`config.mk`:
```
export PLATFORM = ihp-sg13g2
export DESIGN_NAME = core_pipe_dispatch
export DESIGN_NICKNAME = d
export VERILOG_FILES = /design/src/rtl/core_pipe_dispatch.sv
export SDC_FILE = /design/constraint.sdc
export NUM_CORES = 1
export LEC_CHECK = 0
export ABC_AREA = 0
export BUFFER_PORTS_ARGS = -buffer_cell sg13g2_buf_2
export CORE_MARGIN = 20
export CORE_UTILIZATION = 31
export CTS_CLUSTER_SIZE = 4
export DETAILED_ROUTE_END_ITERATION = 10
export SYNTH_ARGS = -nofsm -noshare
export SYNTH_HDL_FRONTEND = slang
export SYNTH_SLANG_ARGS = --single-unit
```
`constraint.sdc`:
```
create_clock -name g_clk -period 2.4 [get_ports g_clk]
set_clock_uncertainty 0.15 [all_clocks]
set_input_delay 0.36 -clock g_clk [delete_from_list [all_inputs] [get_ports g_clk]]
set_output_delay 0.36 -clock g_clk [all_outputs]
set_load 0.005 [all_outputs]
```
`src/rtl/core_pipe_dispatch.sv`:
```
// core_pipe_dispatch: decode-to-execute pipeline register with RAW stall, writeback forwarding and flush.
module core_pipe_dispatch #(
  parameter int XL         = 63,
  parameter int REG_ADDR_R = 4,
  parameter int ALU_OP_R   = 4,
  parameter int LSU_OP_R   = 4,
  parameter int MDU_OP_R   = 2,
  parameter int CSR_OP_R   = 3,
  parameter int CFU_OP_R   = 2
) (
  input  logic                  g_clk,
  input  logic                  g_resetn,
  input  logic                  s1_valid,
  output logic                  s1_ready,
  input  logic [XL:0]           s1_pc,
  input  logic [XL:0]           s1_opr_a,
  input  logic [XL:0]           s1_opr_b,
  input  logic [XL:0]           s1_opr_c,
  input  logic [REG_ADDR_R:0]   s1_rs1,
  input  logic [REG_ADDR_R:0]   s1_rs2,
  input  logic                  s1_rs1_used,
  input  logic                  s1_rs2_used,
  input  logic [REG_ADDR_R:0]   s1_rd,
  input  logic                  s1_rd_used,
  input  logic [ALU_OP_R:0]     s1_alu_op,
  input  logic [LSU_OP_R:0]     s1_lsu_op,
  input  logic [MDU_OP_R:0]     s1_mdu_op,
  input  logic [CSR_OP_R:0]     s1_csr_op,
  input  logic [CFU_OP_R:0]     s1_cfu_op,
  input  logic                  s1_op_w,
  input  logic [31:0]           s1_instr,
  output logic                  s2_valid,
  input  logic                  s2_ready,
  output logic [XL:0]           s2_pc,
  output logic [XL:0]           s2_opr_a,
  output logic [XL:0]           s2_opr_b,
  output logic [XL:0]           s2_opr_c,
  output logic [REG_ADDR_R:0]   s2_rd,
  output logic [ALU_OP_R:0]     s2_alu_op,
  output logic [LSU_OP_R:0]     s2_lsu_op,
  output logic [MDU_OP_R:0]     s2_mdu_op,
  output logic [CSR_OP_R:0]     s2_csr_op,
  output logic [CFU_OP_R:0]     s2_cfu_op,
  output logic                  s2_op_w,
  output logic [31:0]           s2_instr,
  input  logic                  s2_rd_wen,
  input  logic [REG_ADDR_R:0]   s2_rd_addr,
  input  logic [XL:0]           s2_rd_wdata,
  input  logic                  s2_cf_valid,
  input  logic                  s2_cf_ack
);
  logic                buf_valid_q, buf_valid_d;
  logic                rd_pend_q, rd_pend_d;
  logic [XL:0]         pc_q, opr_a_q, opr_b_q, opr_c_q;
  logic [REG_ADDR_R:0] rd_q;
  logic [ALU_OP_R:0]   alu_op_q;
  logic [LSU_OP_R:0]   lsu_op_q;
  logic [MDU_OP_R:0]   mdu_op_q;
  logic [CSR_OP_R:0]   csr_op_q;
  logic [CFU_OP_R:0]   cfu_op_q;
  logic                op_w_q;
  logic [31:0]         instr_q;
  logic cf_flush, hit_rs1, hit_rs2, hit_rd, hazard, slot_free, load;
  logic [XL:0] opr_a_d, opr_b_d;
  // Writes to x0 are never treated as hits, so x0 neither stalls nor forwards.
  always_comb begin
    cf_flush  = s2_cf_valid && s2_cf_ack;
    hit_rs1   = s2_rd_wen && s2_rd_addr == s1_rs1 && s1_rs1 != '0;
    hit_rs2   = s2_rd_wen && s2_rd_addr == s1_rs2 && s1_rs2 != '0;
    hit_rd    = s2_rd_wen && s2_rd_addr == rd_q && rd_q != '0;
    hazard    = buf_valid_q && rd_pend_q && rd_q != '0 &&
                ((s1_rs1_used && s1_rs1 == rd_q) || (s1_rs2_used && s1_rs2 == rd_q)) && !hit_rd;
    slot_free = !buf_valid_q || s2_ready;
    load      = s1_valid && slot_free && !hazard && !s2_cf_valid;
    opr_a_d   = (s1_rs1_used && hit_rs1) ? s2_rd_wdata : s1_opr_a;
    opr_b_d   = (s1_rs2_used && hit_rs2) ? s2_rd_wdata : s1_opr_b;
    buf_valid_d = cf_flush ? 1'b0 : load ? 1'b1 : (buf_valid_q && s2_ready) ? 1'b0 : buf_valid_q;
    rd_pend_d   = cf_flush ? 1'b0 : load ? (s1_rd_used && s1_rd != '0) :
                  (buf_valid_q && s2_ready) ? 1'b0 : hit_rd ? 1'b0 : rd_pend_q;
  end
  always_ff @(posedge g_clk or negedge g_resetn) begin
    if (!g_resetn) begin
      buf_valid_q <= 1'b0;
      rd_pend_q   <= 1'b0;
      pc_q        <= '0;
      opr_a_q     <= '0;
      opr_b_q     <= '0;
      opr_c_q     <= '0;
      rd_q        <= '0;
      alu_op_q    <= '0;
      lsu_op_q    <= '0;
      mdu_op_q    <= '0;
      csr_op_q    <= '0;
      cfu_op_q    <= '0;
      op_w_q      <= 1'b0;
      instr_q     <= '0;
    end else begin
      buf_valid_q <= buf_valid_d;
      rd_pend_q   <= rd_pend_d;
      if (load) begin
        pc_q     <= s1_pc;
        opr_a_q  <= opr_a_d;
        opr_b_q  <= opr_b_d;
        opr_c_q  <= s1_opr_c;
        rd_q     <= s1_rd;
        alu_op_q <= s1_alu_op;
        lsu_op_q <= s1_lsu_op;
        mdu_op_q <= s1_mdu_op;
        csr_op_q <= s1_csr_op;
        cfu_op_q <= s1_cfu_op;
        op_w_q   <= s1_op_w;
        instr_q  <= s1_instr;
      end
    end
  end
  assign s1_ready  = load;
  assign s2_valid  = buf_valid_q;
  assign s2_pc     = pc_q;
  assign s2_opr_a  = opr_a_q;
  assign s2_opr_b  = opr_b_q;
  assign s2_opr_c  = opr_c_q;
  assign s2_rd     = rd_q;
  assign s2_alu_op = alu_op_q;
  assign s2_lsu_op = lsu_op_q;
  assign s2_mdu_op = mdu_op_q;
  assign s2_csr_op = csr_op_q;
  assign s2_cfu_op = cfu_op_q;
  assign s2_op_w   = op_w_q;
  assign s2_instr  = instr_q;
endmodule

```
==> results of run 1 <==
[power by group]
group | total (µW) | switching, µW | internal, µW
Combinational | 2310 | 911 | 1400
Sequential | 8620 | 366 | 8250
Clock | 7960 | 2120 | 5840
Total | 18900 | 3390 | 15500
[per-stage QoR]
step	std cells	utilization	instance area (µm²)	power (µW)
final	1876	0.4695	38270	18890
after global placement	1697	0.3992	32540	10840
after global routing	1876	0.4695	38270	19420
after floorplan	873	-	25720	9460
after CTS	1799	0.4542	37020	18850
after detailed placement	1697	0.3992	32540	10860
[flip-flops by register name (all words and copies together), names as in the netlist]
signal	cells
s2_instr	32
s2_opr_b	64
s2_op_w	1
rd_pend_q	1
s2_alu_op	5
s2_rd	5
s2_opr_a	64
s2_csr_op	4
s2_valid	1
s2_opr_c	64
s2_lsu_op	5
s2_pc	64
s2_cfu_op	3
s2_mdu_op	3
[path summary, 6_finish.rpt]
check / start / slack, ps / endpoint / cells after the start
worst max-delay path: s2_rd[4]$_DFFE_PN0P_ / 310 / s2_instr[4]$_DFFE_PN0P_ / 10
worst min-delay path: s1_pc[50] / 80 / s2_pc[50]$_DFFE_PN0P_ / 2
worst max register to register: s2_rd[4]$_DFFE_PN0P_ / 310 / s2_instr[4]$_DFFE_PN0P_ / 10
worst min register to register: s2_csr_op[2]$_DFFE_PN0P_ / 160 / s2_csr_op[2]$_DFFE_PN0P_ / 1
max in group asynchronous: g_resetn / 1200 / s2_pc[6]$_DFFE_PN0P_ / 4
min in group asynchronous: g_resetn / 280 / s2_opr_a[13]$_DFFE_PN0P_ / 2
[worst max-delay path, cell delays in order, from the launching register on]
cell and delay [ps]:
dfrbpq_1 290, xnor2_1 140, nand4_1 160, nor4_1 180, nor2b_2 80, a21oi_2 110, buf_1 240, buf_8 160
buf_8 100, buf_2 140, mux2_1 220
[cells in the final DEF (no fill, tap or decap), types with 10 or more instances in the layout]
cell type / n
buf_8: 31
dfrbpq_1: 316
dlygate4sd3_1: 81
buf_4: 10
buf_16: 97
mux2_1: 442
buf_2: 743
buf_1: 95
xor2_1: 16
[synth_stat cells]
| master | n |
|---|---|
| mux2_1 | 442 |
| dfrbpq_1 | 316 |
| buf_16 | 23 |
| xor2_1 | 16 |
| buf_2 | 13 |
| buf_4 | 12 |
| nor4_1 | 7 |
| xnor2_1 | 7 |
| buf_8 | 6 |
| nand2b_1 | 4 |
| nand4_1 | 3 |
| nor2_1 | 3 |
| o21ai_1 | 3 |
| a22oi_1 | 2 |
| and2_1 | 2 |
| inv_1 | 2 |
| nor2b_2 | 2 |
| nor4_2 | 2 |
| a21o_1 | 1 |
| a21oi_1 | 1 |
| a21oi_2 | 1 |
| nand2_1 | 1 |
| nand3_1 | 1 |
| nand3b_1 | 1 |
| nor3_2 | 1 |
| or2_1 | 1 |
[final cells by class]
class / count / area share
sequential: 316 / 0.4045
timing repair buffer: 960 / 0.2516
multi-input combinational: 501 / 0.2286
clock buffer: 97 / 0.1150
inverter: 2 / 0.0002845
[per-layer routing]
metal / wire (µm) / up-vias
Metal1: - / 5434
Metal2: 38400 / 5225
Metal3: 38220 / 141
Metal4: 1471 / 4
Metal5: 25 / -
[kinds of logic (layout without fill, tap and decap cells)]
kind of cell              count (synthesis)  count (layout)  synth area share
AOI/OAI and AO/OA                         8               8          0.003313
xor gates and xnor gates                 23              23           0.01298
buffers and inverters                    56            1059           0.05786
muxes                                   442             442            0.3119
DFF                                     316             316            0.6020
and+or+nand+nor                          28              28           0.01199
[what timing repair did]
action	4_1_cts	5_1_grt
endpoints found under the hold margin	5	76
hold buffers	5	76
endpoints found under the setup margin	0	1
setup buffers	0	1
==> results by group, run 1 <==
Outcome
  • Status: finished, violations left
  • Failing checks: fanout limit

Clocking
  • Worst skew pair latency: between 300 and 400 ps
  • Max Root-Sink Buffers: 3
  • Clock tree sinks: 316
  • CTS tree: built
  • Number of CTS-inserted buffers: 96
  • Post-cts sizing count: 0
  • H-tree level count: 4
  • Clock transition at path regs: approximately 20 ps
  • CTS root buf: buf_16

Yosys
  • Post-synth top area share: 0.6020
  • Count of cell types in the netlist: 26
  • Post-synthesis register bit count: between 300 and 400
  • YS warnings: 1
  • Syn_area_per_cell: just under 30 µm²
  • Sequential share of the synthesized area: 0.6020
  • Post-Syn Area: 25720 µm²
  • Synth area leader: dfrbpq_1
  • Largest cells by area after synthesis: dfrbpq_1 60%, mux2_1 31%, buf_16 4.1%, xor2_1 0.90%, buf_4 0.68%
  • Post-Synthesis Cells: 873
  • Mapped Nets: 1276

GRT
  • First-pass GRT wire length: about 100 mm
  • Global-route track usage on Metal4: 0.001586
  • Grt total ovfl: 0
  • Pin count of the biggest net entering global routing: 17
  • GR peak layer: Metal2
  • GRT Util Overall: 0.08891
  • Number of global-route vias before repair: approximately 12000
  • Initial antenna violation count: 0
  • Metal2 usage in global routing: 0.1975
  • Metal3 Usage GRT: 0.1599

Drt
  • Routed WL: about 78 mm
  • Antenna Nets Post-Route: 0
  • WL/cell: 41.64 µm
  • DR pass1 iterations: 4
  • Via/cell ratio: around 5.8
  • Routed vias: 10800
  • DRT iter0 DRCs: slightly above 400
  • Drt drc: 0

Power
  • Leakage power: just over 3 µW
  • Pwr/cell area: just under 500 nW/µm²
  • Peak supply drop: 8483 µV

Worst setup path
  • Worst path arrival time: around 2100 ps
  • Crit end category: register
  • Crit-path max FO: 8
  • Crit start category: register
  • CP required: around 2400 ps
  • Kind of critical path: register to register

Placement
  • RD Place Congestion: between 0.6 and 0.7
  • # port buffers: around 720
  • Estimated wirelength of the detail-placed design: 63.17 mm
  • Worst slack, placed: around 270 ps

Timing
  • Hold Vio Cnt, Final: 0
  • Fin crit share: 0.8706
  • Worst Tran Pin Value: 302.7 ps
  • Final Worst Setup Slack: approximately 310 ps
  • RSZ-0062 raised after global routing: false
  • Worst slew margin: 0.8793
  • Setup TNS: 0 ps
  • Max-fanout violation count: 1
  • Setup-failing EPs final: 0
  • Fin Hold WS: roughly 80 ps
  • Fmax achieved: 0.4786 GHz
  • Slew Viols, Final: 0
  • Fin crit period: 2089 ps

Final layout
  • Nets: 2280
  • Multi-input logic area: slightly below 9000 µm²
  • Share of layout cells above drive strength 1: 0.4728
  • FF+latch area: approximately 15000 µm²
  • Antenna diodes: 0
  • Syn-to-layout area delta: 48.81%
  • Fillers: between 4000 and 5000

Die
  • Row count: 75
  • Die ar.: 107600 µm²
  • TAP cells: 0
  • Die Y: approximately 330 µm
  • Initial Util: 0.3155
  • Die Width: 328.0 µm
  • IO Pins: between 700 and 800
  • Core ar.: 81510 µm²

Hold path
  • Min-delay worst type: input port to register

Run
  • Max-Cap Viols: 0
No activity file was read; power rests on OpenSTA's default activity.
==> run 2, diff against run 1 <==
--- a/config.mk
+++ b/config.mk
@@ -11,6 +11,7 @@
 export CORE_UTILIZATION = 31
 export CTS_CLUSTER_SIZE = 4
 export DETAILED_ROUTE_END_ITERATION = 10
+export REMOVE_ABC_BUFFERS = 1
 export SYNTH_ARGS = -nofsm -noshare
 export SYNTH_HDL_FRONTEND = slang
 export SYNTH_SLANG_ARGS = --single-unit
==> results by group, run 2 (same netlist as run 1, synthesis figures left out) <==
Outcome
  • Status: finished, violations left
  • Failing checks: fanout limit

Clocking
  • Clock transition at path regs: 20 ps (about the same)
  • Post-cts sizing count: 0 (unchanged)
  • CTS tree: built
  • Max Root-Sink Buffers: 3 (unchanged)
  • CTS root buf: buf_16
  • Worst skew pair latency: 320 ps (about the same)
  • Postcts setup bufs: 0 (unchanged)
  • H-tree level count: 4 (unchanged)
  • Number of CTS-inserted buffers: 96 (unchanged)
  • Hold-fix buffers, CTS: 29 (+24)
  • Clock tree sinks: 316 (unchanged)

Placement
  • Estimated wirelength of the detail-placed design: 63.63 mm (+0.73%)
  • RD Place Congestion: 0.6604 (-0.21%)
  • Area of placed instances: 31920 µm² (-1.9%)
  • Worst slack, placed: 263.2 ps (-7.132 ps)
  • # port buffers: 718 (unchanged)

GRT
  • Initial antenna violation count: 0 (unchanged)
  • Number of global-route vias before repair: 11900 (+0.059%)
  • Pin count of the biggest net entering global routing: 17 (unchanged)
  • First-pass GRT wire length: 105.5 mm (+1.3%)
  • Grt total ovfl: 0 (unchanged)
  • GRT Util Overall: 0.09062 (+0.001714)

Worst setup path
  • Crit start category: input port
  • CP peak stage delay: 380 ps (+90 ps)
  • Worst path arrival time: 2090 ps (-40 ps)
  • Kind of critical path: input port to register
  • Worst path cell trace: buf_2 > xnor2_1 > nand4_1 > nor4_1 > o21ai_1 > buf_2 > buf_1 > mux2_1 > dlygate4sd3_1 > mux2_1
  • Crit end category: register
  • Crit-path max FO: 8 (unchanged)
  • CP required: 2480 ps (+40 ps)
  • Slowest stage cell, crit path: dlygate4sd3_1

Timing
  • Max-fanout violation count: 1 (unchanged)
  • Fin Hold WS: 95.03 ps (+13.88 ps)
  • Worst slew margin: 0.8866 (+0.007380)
  • RSZ-0062 raised after global routing: false
  • Setup-failing EPs final: 0 (unchanged)
  • Fin crit share: 0.8366 (-0.03396)
  • Final Worst Setup Slack: 392.1 ps (+81.51 ps)
  • Slew Viols, Final: 0 (unchanged)
  • Worst Tran Pin Value: 284.2 ps (-18.50 ps)
  • Hold Vio Cnt, Final: 0 (unchanged)
  • Fin crit period: 2008 ps (-81.51 ps)
  • Setup TNS: 0 ps (unchanged)
  • Fmax achieved: 0.4980 GHz (+4.1%)

Drt
  • Drt drc: 0 (unchanged)
  • WL/cell: 42.82 µm (+2.8%)
  • Routed vias: 11520 (+6.6%)
  • DR pass1 iterations: 4 (unchanged)
  • Via/cell ratio: 5.890 (+2.3%)
  • Antenna Nets Post-Route: 0 (unchanged)
  • Routed WL: 83.72 mm (+7.2%)
  • DRT iter0 DRCs: 575 (+41%)

Die
  • Core ar.: 81510 µm² (unchanged)
  • Die Width: 328.0 µm (unchanged)
  • Row count: 75 (unchanged)
  • TAP cells: 0 (unchanged)
  • IO Pins: 719 (unchanged)
  • Die ar.: 107600 µm² (unchanged)
  • Initial Util: 0.3155 (unchanged)
  • Die Y: 328.0 µm (unchanged)

Final layout
  • Nets: 2359 (+3.5%)
  • Commonest non-fill, non-tap cell in the layout: buf_2
  • Share of layout cells above drive strength 1: 0.4302 (-0.04264)
  • Most frequent cells in the layout: 732 x buf_2, 442 x mux2_1, 316 x dfrbpq_1, 173 x dlygate4sd3_1, 128 x buf_1
  • Antenna diodes: 0 (unchanged)
  • Syn-to-layout area delta: 52.23%
  • Final Core Density: 0.4803 (+0.01080)
  • Final instance area: 39150 µm² (+2.3%)

Power
  • Peak supply drop: 7520 µV (-11%)
  • Switch Pwr: 3532 µW (+4.1%)
  • Leakage power: 3.077 µW (-0.67%)
  • Clock group share of total power: 0.421 (about the same)
  • Pwr/cell area: 486.9 nW/µm² (-1.4%)
  • Register share of total power: 0.453 (-0.003)
  • P_int: 15520 µW (+0.19%)
  • Sw Ratio: 0.1853 (+0.005713)
  • Comb power frac: 0.126 (+0.004)

Run
  • Max-Cap Viols: 0 (unchanged)

Hold path
  • Min-delay worst type: input port to register
-- run 2: worst paths after layout --
check	slack [ps]	from	end	depth (start not counted)
hold / removal	100	s1_pc[34]	s2_pc[34]$_DFFE_PN0P_	2
setup reg to reg	430	s2_rd[4]$_DFFE_PN0P_	s2_opr_a[7]$_DFFE_PN0P_	10
setup / recovery	390	s2_rd_addr[0]	s2_opr_b[33]$_DFFE_PN0P_	10
max in group asynchronous	1160	g_resetn	s2_instr[27]$_DFFE_PN0P_	4
min in group asynchronous	290	g_resetn	s2_opr_c[57]$_DFFE_PN0P_	2
hold reg to reg	160	s2_opr_a[36]$_DFFE_PN0P_	s2_opr_a[36]$_DFFE_PN0P_	1
-- run 2: per-layer routing --
layer / wire, µm / GRT usage / vias up
Metal2: 41840 / 0.2042 / 5681
Metal3: 39750 / 0.1613 / 248
Metal1: - / - / 5574
Metal4: 1892 / 0.0007535 / 12
Metal5: 234 / 0 / -
-- run 2: final cells by class --
cell class | count | area [µm²]
Multi-Input combinational cell | 501 | 8747
Fill cell | 4322 | 42360
Inverter | 2 | 10.89
Timing Repair Buffer | 1039 | 10510
Clock buffer | 97 | 4400
Sequential cell | 316 | 15480
-- run 2: power by group through the flow --
stage                     logic, µW  clock network [µW]  registers [µW]
after floorplan                1230                   0            8570
after global placement         2140                   0            8640
after detailed placement       2160                   0            8640
after CTS                      2200                8020            8620
after global routing           2540                8330            8710
final                          2400                8020            8640
-- run 2: critical path: cells and delay by family --
family,cells,cell delay [ps]
compound gates,1,120
mux,2,290
xor+xnor,1,100
buf+inv,4,870
simple gates,2,320
-- run 2: stage by stage --
| step | total power [µW] | cells |
|---|---|---|
| 6_report | 19060 | 1955 |
| 5_1_grt | 19580 | 1955 |
| 4_1_cts | 18840 | 1811 |
| 3_5_place_dp | 10810 | 1685 |
| 3_3_place_gp | 10790 | 1683 |
| 2_1_floorplan | 9808 | 819 |
==> run 3, diff against run 2 <==
==> constraint.sdc (replaced) <==
create_clock -name g_clk -period 2 [get_ports g_clk]
set_clock_uncertainty 0.15 [all_clocks]
set_input_delay 0.3 -clock g_clk [delete_from_list [all_inputs] [get_ports g_clk]]
set_output_delay 0.3 -clock g_clk [all_outputs]
set_load 0.005 [all_outputs]
==> results by group, run 3 (same netlist as run 1, synthesis figures left out) <==
Drt
  • WL/cell: 43.05 µm (+0.52%)
  • Drt drc: 0 (unchanged)
  • Routed vias: 11880 (+3.2%)
  • Routed WL: 86.74 mm (+3.6%)
  • Antenna Nets Post-Route: 0 (unchanged)
  • Routed length on Metal3: 40.94 mm (+3.0%)
  • DRT Metal2 WL: 42.95 mm (+2.7%)
  • Metal4 WL: 2.758 mm (+46%)
  • DRT iter0 DRCs: 626 (+8.9%)
  • DR pass1 iterations: 4 (unchanged)
  • Via/cell ratio: 5.897 (+0.12%)

Final layout
  • Nets: 2419 (+2.5%)
  • Most frequent cells in the layout: 756 x buf_2, 442 x mux2_1, 311 x dfrbpq_1, 194 x dlygate4sd3_1, 111 x buf_1
  • Fillers: 4210 (-2.6%)
  • Share of layout cells above drive strength 1: 0.4481 (+0.01796)
  • Commonest non-fill, non-tap cell in the layout: buf_2
  • Final Core Density: 0.4939 (+0.01362)
  • Antenna diodes: 0 (unchanged)
  • Non-filler instance count after layout: 2015 (+3.1%)
  • Syn-to-layout area delta: 56.55%

Die
  • Initial Util: 0.3155 (unchanged)
  • TAP cells: 0 (unchanged)
  • Die Width: 328.0 µm (unchanged)
  • Die ar.: 107600 µm² (unchanged)
  • Row count: 75 (unchanged)
  • Die Y: 328.0 µm (unchanged)
  • IO Pins: 719 (unchanged)
  • Core ar.: 81510 µm² (unchanged)

Worst setup path
  • Crit start category: register
  • Crit end category: register
  • Flop-to-flop setup slack: 0.8 ps (-430 ps)
  • Worst Setup EP: rd_pend_q$_DFFE_PN0P_
  • CP required: 2050 ps (-430 ps)
  • Kind of critical path: register to register
  • Reg2Reg Depth: 18 (+8)
  • Worst path arrival time: 2050 ps (-40 ps)
  • FF-to-FF Start: s2_rd[3]$_DFFE_PN0P_
  • Critical Path Start: s2_rd[3]$_DFFE_PN0P_
  • Crit-path max FO: 6 (-2)
  • Worst R2R End: rd_pend_q$_DFFE_PN0P_

Timing
  • Setup-failing EPs final: 0 (unchanged)
  • Max-fanout violation count: 1 (unchanged)
  • Slew Viols, Final: 0 (unchanged)
  • Hold Vio Cnt, Final: 0 (unchanged)
  • Worst slew margin: 0.8783 (-0.008320)
  • Fin crit share: 0.9996
  • RSZ-0062 raised after global routing: true
  • Fmax achieved: 0.5002 GHz
  • Final Worst Setup Slack: 0.7754 ps (-391.3 ps)
  • Worst Tran Pin Value: 305.1 ps (+20.86 ps)
  • Fin crit period: about 2000 ps

Clocking
  • Number of CTS-inserted buffers: 96 (unchanged)
  • CTS tree: built
  • Clock tree sinks: 316 (unchanged)
  • Worst skew pair latency: 320 ps (about the same)
  • Clock transition at path regs: 20 ps (about the same)
  • Max Root-Sink Buffers: 3 (unchanged)
  • H-tree level count: 4 (unchanged)
  • CTS root buf: buf_16

GRT
  • First-pass GRT wire length: 116.9 mm (+11%)
  • Pin count of the biggest net entering global routing: 17 (unchanged)
  • Initial antenna violation count: 0 (unchanged)
  • Number of global-route vias before repair: 13150 (+10%)
  • GRT Util Overall: 0.1000 (+0.009380)
  • Grt total ovfl: 0 (unchanged)

Placement
  • # port buffers: 718 (unchanged)
  • Worst slack, placed: -321.5 ps (-584.7 ps)
  • Estimated wirelength of the detail-placed design: 64.53 mm (+1.4%)
  • Placed Cells: 1702 (+1.0%)
  • RD Place Congestion: 0.6697 (+1.4%)

Hold path
  • Min-delay worst type: input port to register

Power
  • Sw Ratio: 0.1872 (+0.001919)
  • Clock group share of total power: 0.418 (-0.003)
  • Leakage power: 3.043 µW (-1.1%)
  • Comb power frac: 0.130 (+0.004)
  • P_int: 18720 µW (+21%)
  • Register share of total power: 0.451 (-0.002)
  • Peak supply drop: 5433 µV (-28%)
  • Switch Pwr: 4313 µW (+22%)
  • Pwr/cell area: 572.3 nW/µm² (+18%)

Run
  • Max-Cap Viols: 0 (unchanged)

Outcome
  • Failing checks: fanout limit
  • Status: finished, violations left
[run 3: cell types whose count changed in the layout (fill, tap and decap cells not counted), sizes merged]
cell | before | now
dlygate4sd3 | 173 | 194
buf | 963 | 1002
[run 3: worst min-delay path by stage]
stage,startpoint,endpoint,slack [ps],cells after the start
after detailed placement,s2_opr_c[55]$_DFFE_PN0P_,s2_opr_c[55]$_DFFE_PN0P_,160,1
after floorplan,s2_alu_op[0]$_DFFE_PN0P_,s2_alu_op[0]$_DFFE_PN0P_,160,1
final,s1_instr[19],s2_instr[19]$_DFFE_PN0P_,50,2
after global placement,s2_pc[41]$_DFFE_PN0P_,s2_pc[41]$_DFFE_PN0P_,160,1
after CTS,s1_pc[30],s2_pc[30]$_DFFE_PN0P_,0.06,2
after global routing,s1_opr_b[23],s2_opr_b[23]$_DFFE_PN0P_,-0.6,3
[run 3: per-layer routing]
metal | global-route usage | part of all wire
Metal2 | 0.2291 | 0.50
Metal3 | 0.1697 | 0.47
Metal4 | 0.007099 | 0.032
Metal5 | 0.0003816 | 0.0010
[run 3: critical path, cell delays in order, from the launching register on]
cell	delay, ps
dfrbpq_2	240
xor2_1	130
nor4_2	170
a22oi_1	110
nor3_2	100
buf_1	100
buf_1	70
buf_1	70
buf_1	60
buf_1	60
buf_2	60
buf_1	70
buf_1	70
buf_1	70
buf_1	60
buf_1	60
buf_1	80
a21o_1	110
o21ai_1	40
[run 3: layout make-up]
type	instances	area, µm²	area share
clock buffers	97	4400	0.1093
multi-input cells	501	8758	0.2176
inverters	2	10.89	0.0002704
repair buffers	1099	11600	0.2881
flip-flops and latches	316	15490	0.3848
[run 3: power by group through the flow]
stage / Sequential (µW) / Combinational (µW) / Clock (µW)
final: 10400 / 3000 / 9640
after detailed placement: 10400 / 2650 / 0
after CTS: 10400 / 2890 / 9630
after global routing: 10500 / 3180 / 9970
after floorplan: 10300 / 1480 / 0
after global placement: 10400 / 2610 / 0
[run 3: through the flow]
step           hold slack [ps]   TNS, ps  instance area, µm²  power (µW)
3_5_place_dp             158.5     -8050               32400       13030
2_1_floorplan            158.4  -1392230               24240       11770
5_1_grt                -0.6220    -218.2               40260       23610
3_3_place_gp             157.0         0               32350       13000
4_1_cts                0.05745         0               39770       22870
6_report                 45.98         0               40260       23040
[run 3: repair_timing]
action	4_1_cts	5_1_grt
endpoints found under the hold margin	171	19
gates resized for setup	12	18
hold buffers	171	23
setup buffers	19	7
pin swaps	5	6
setup endpoints to repair	42	84
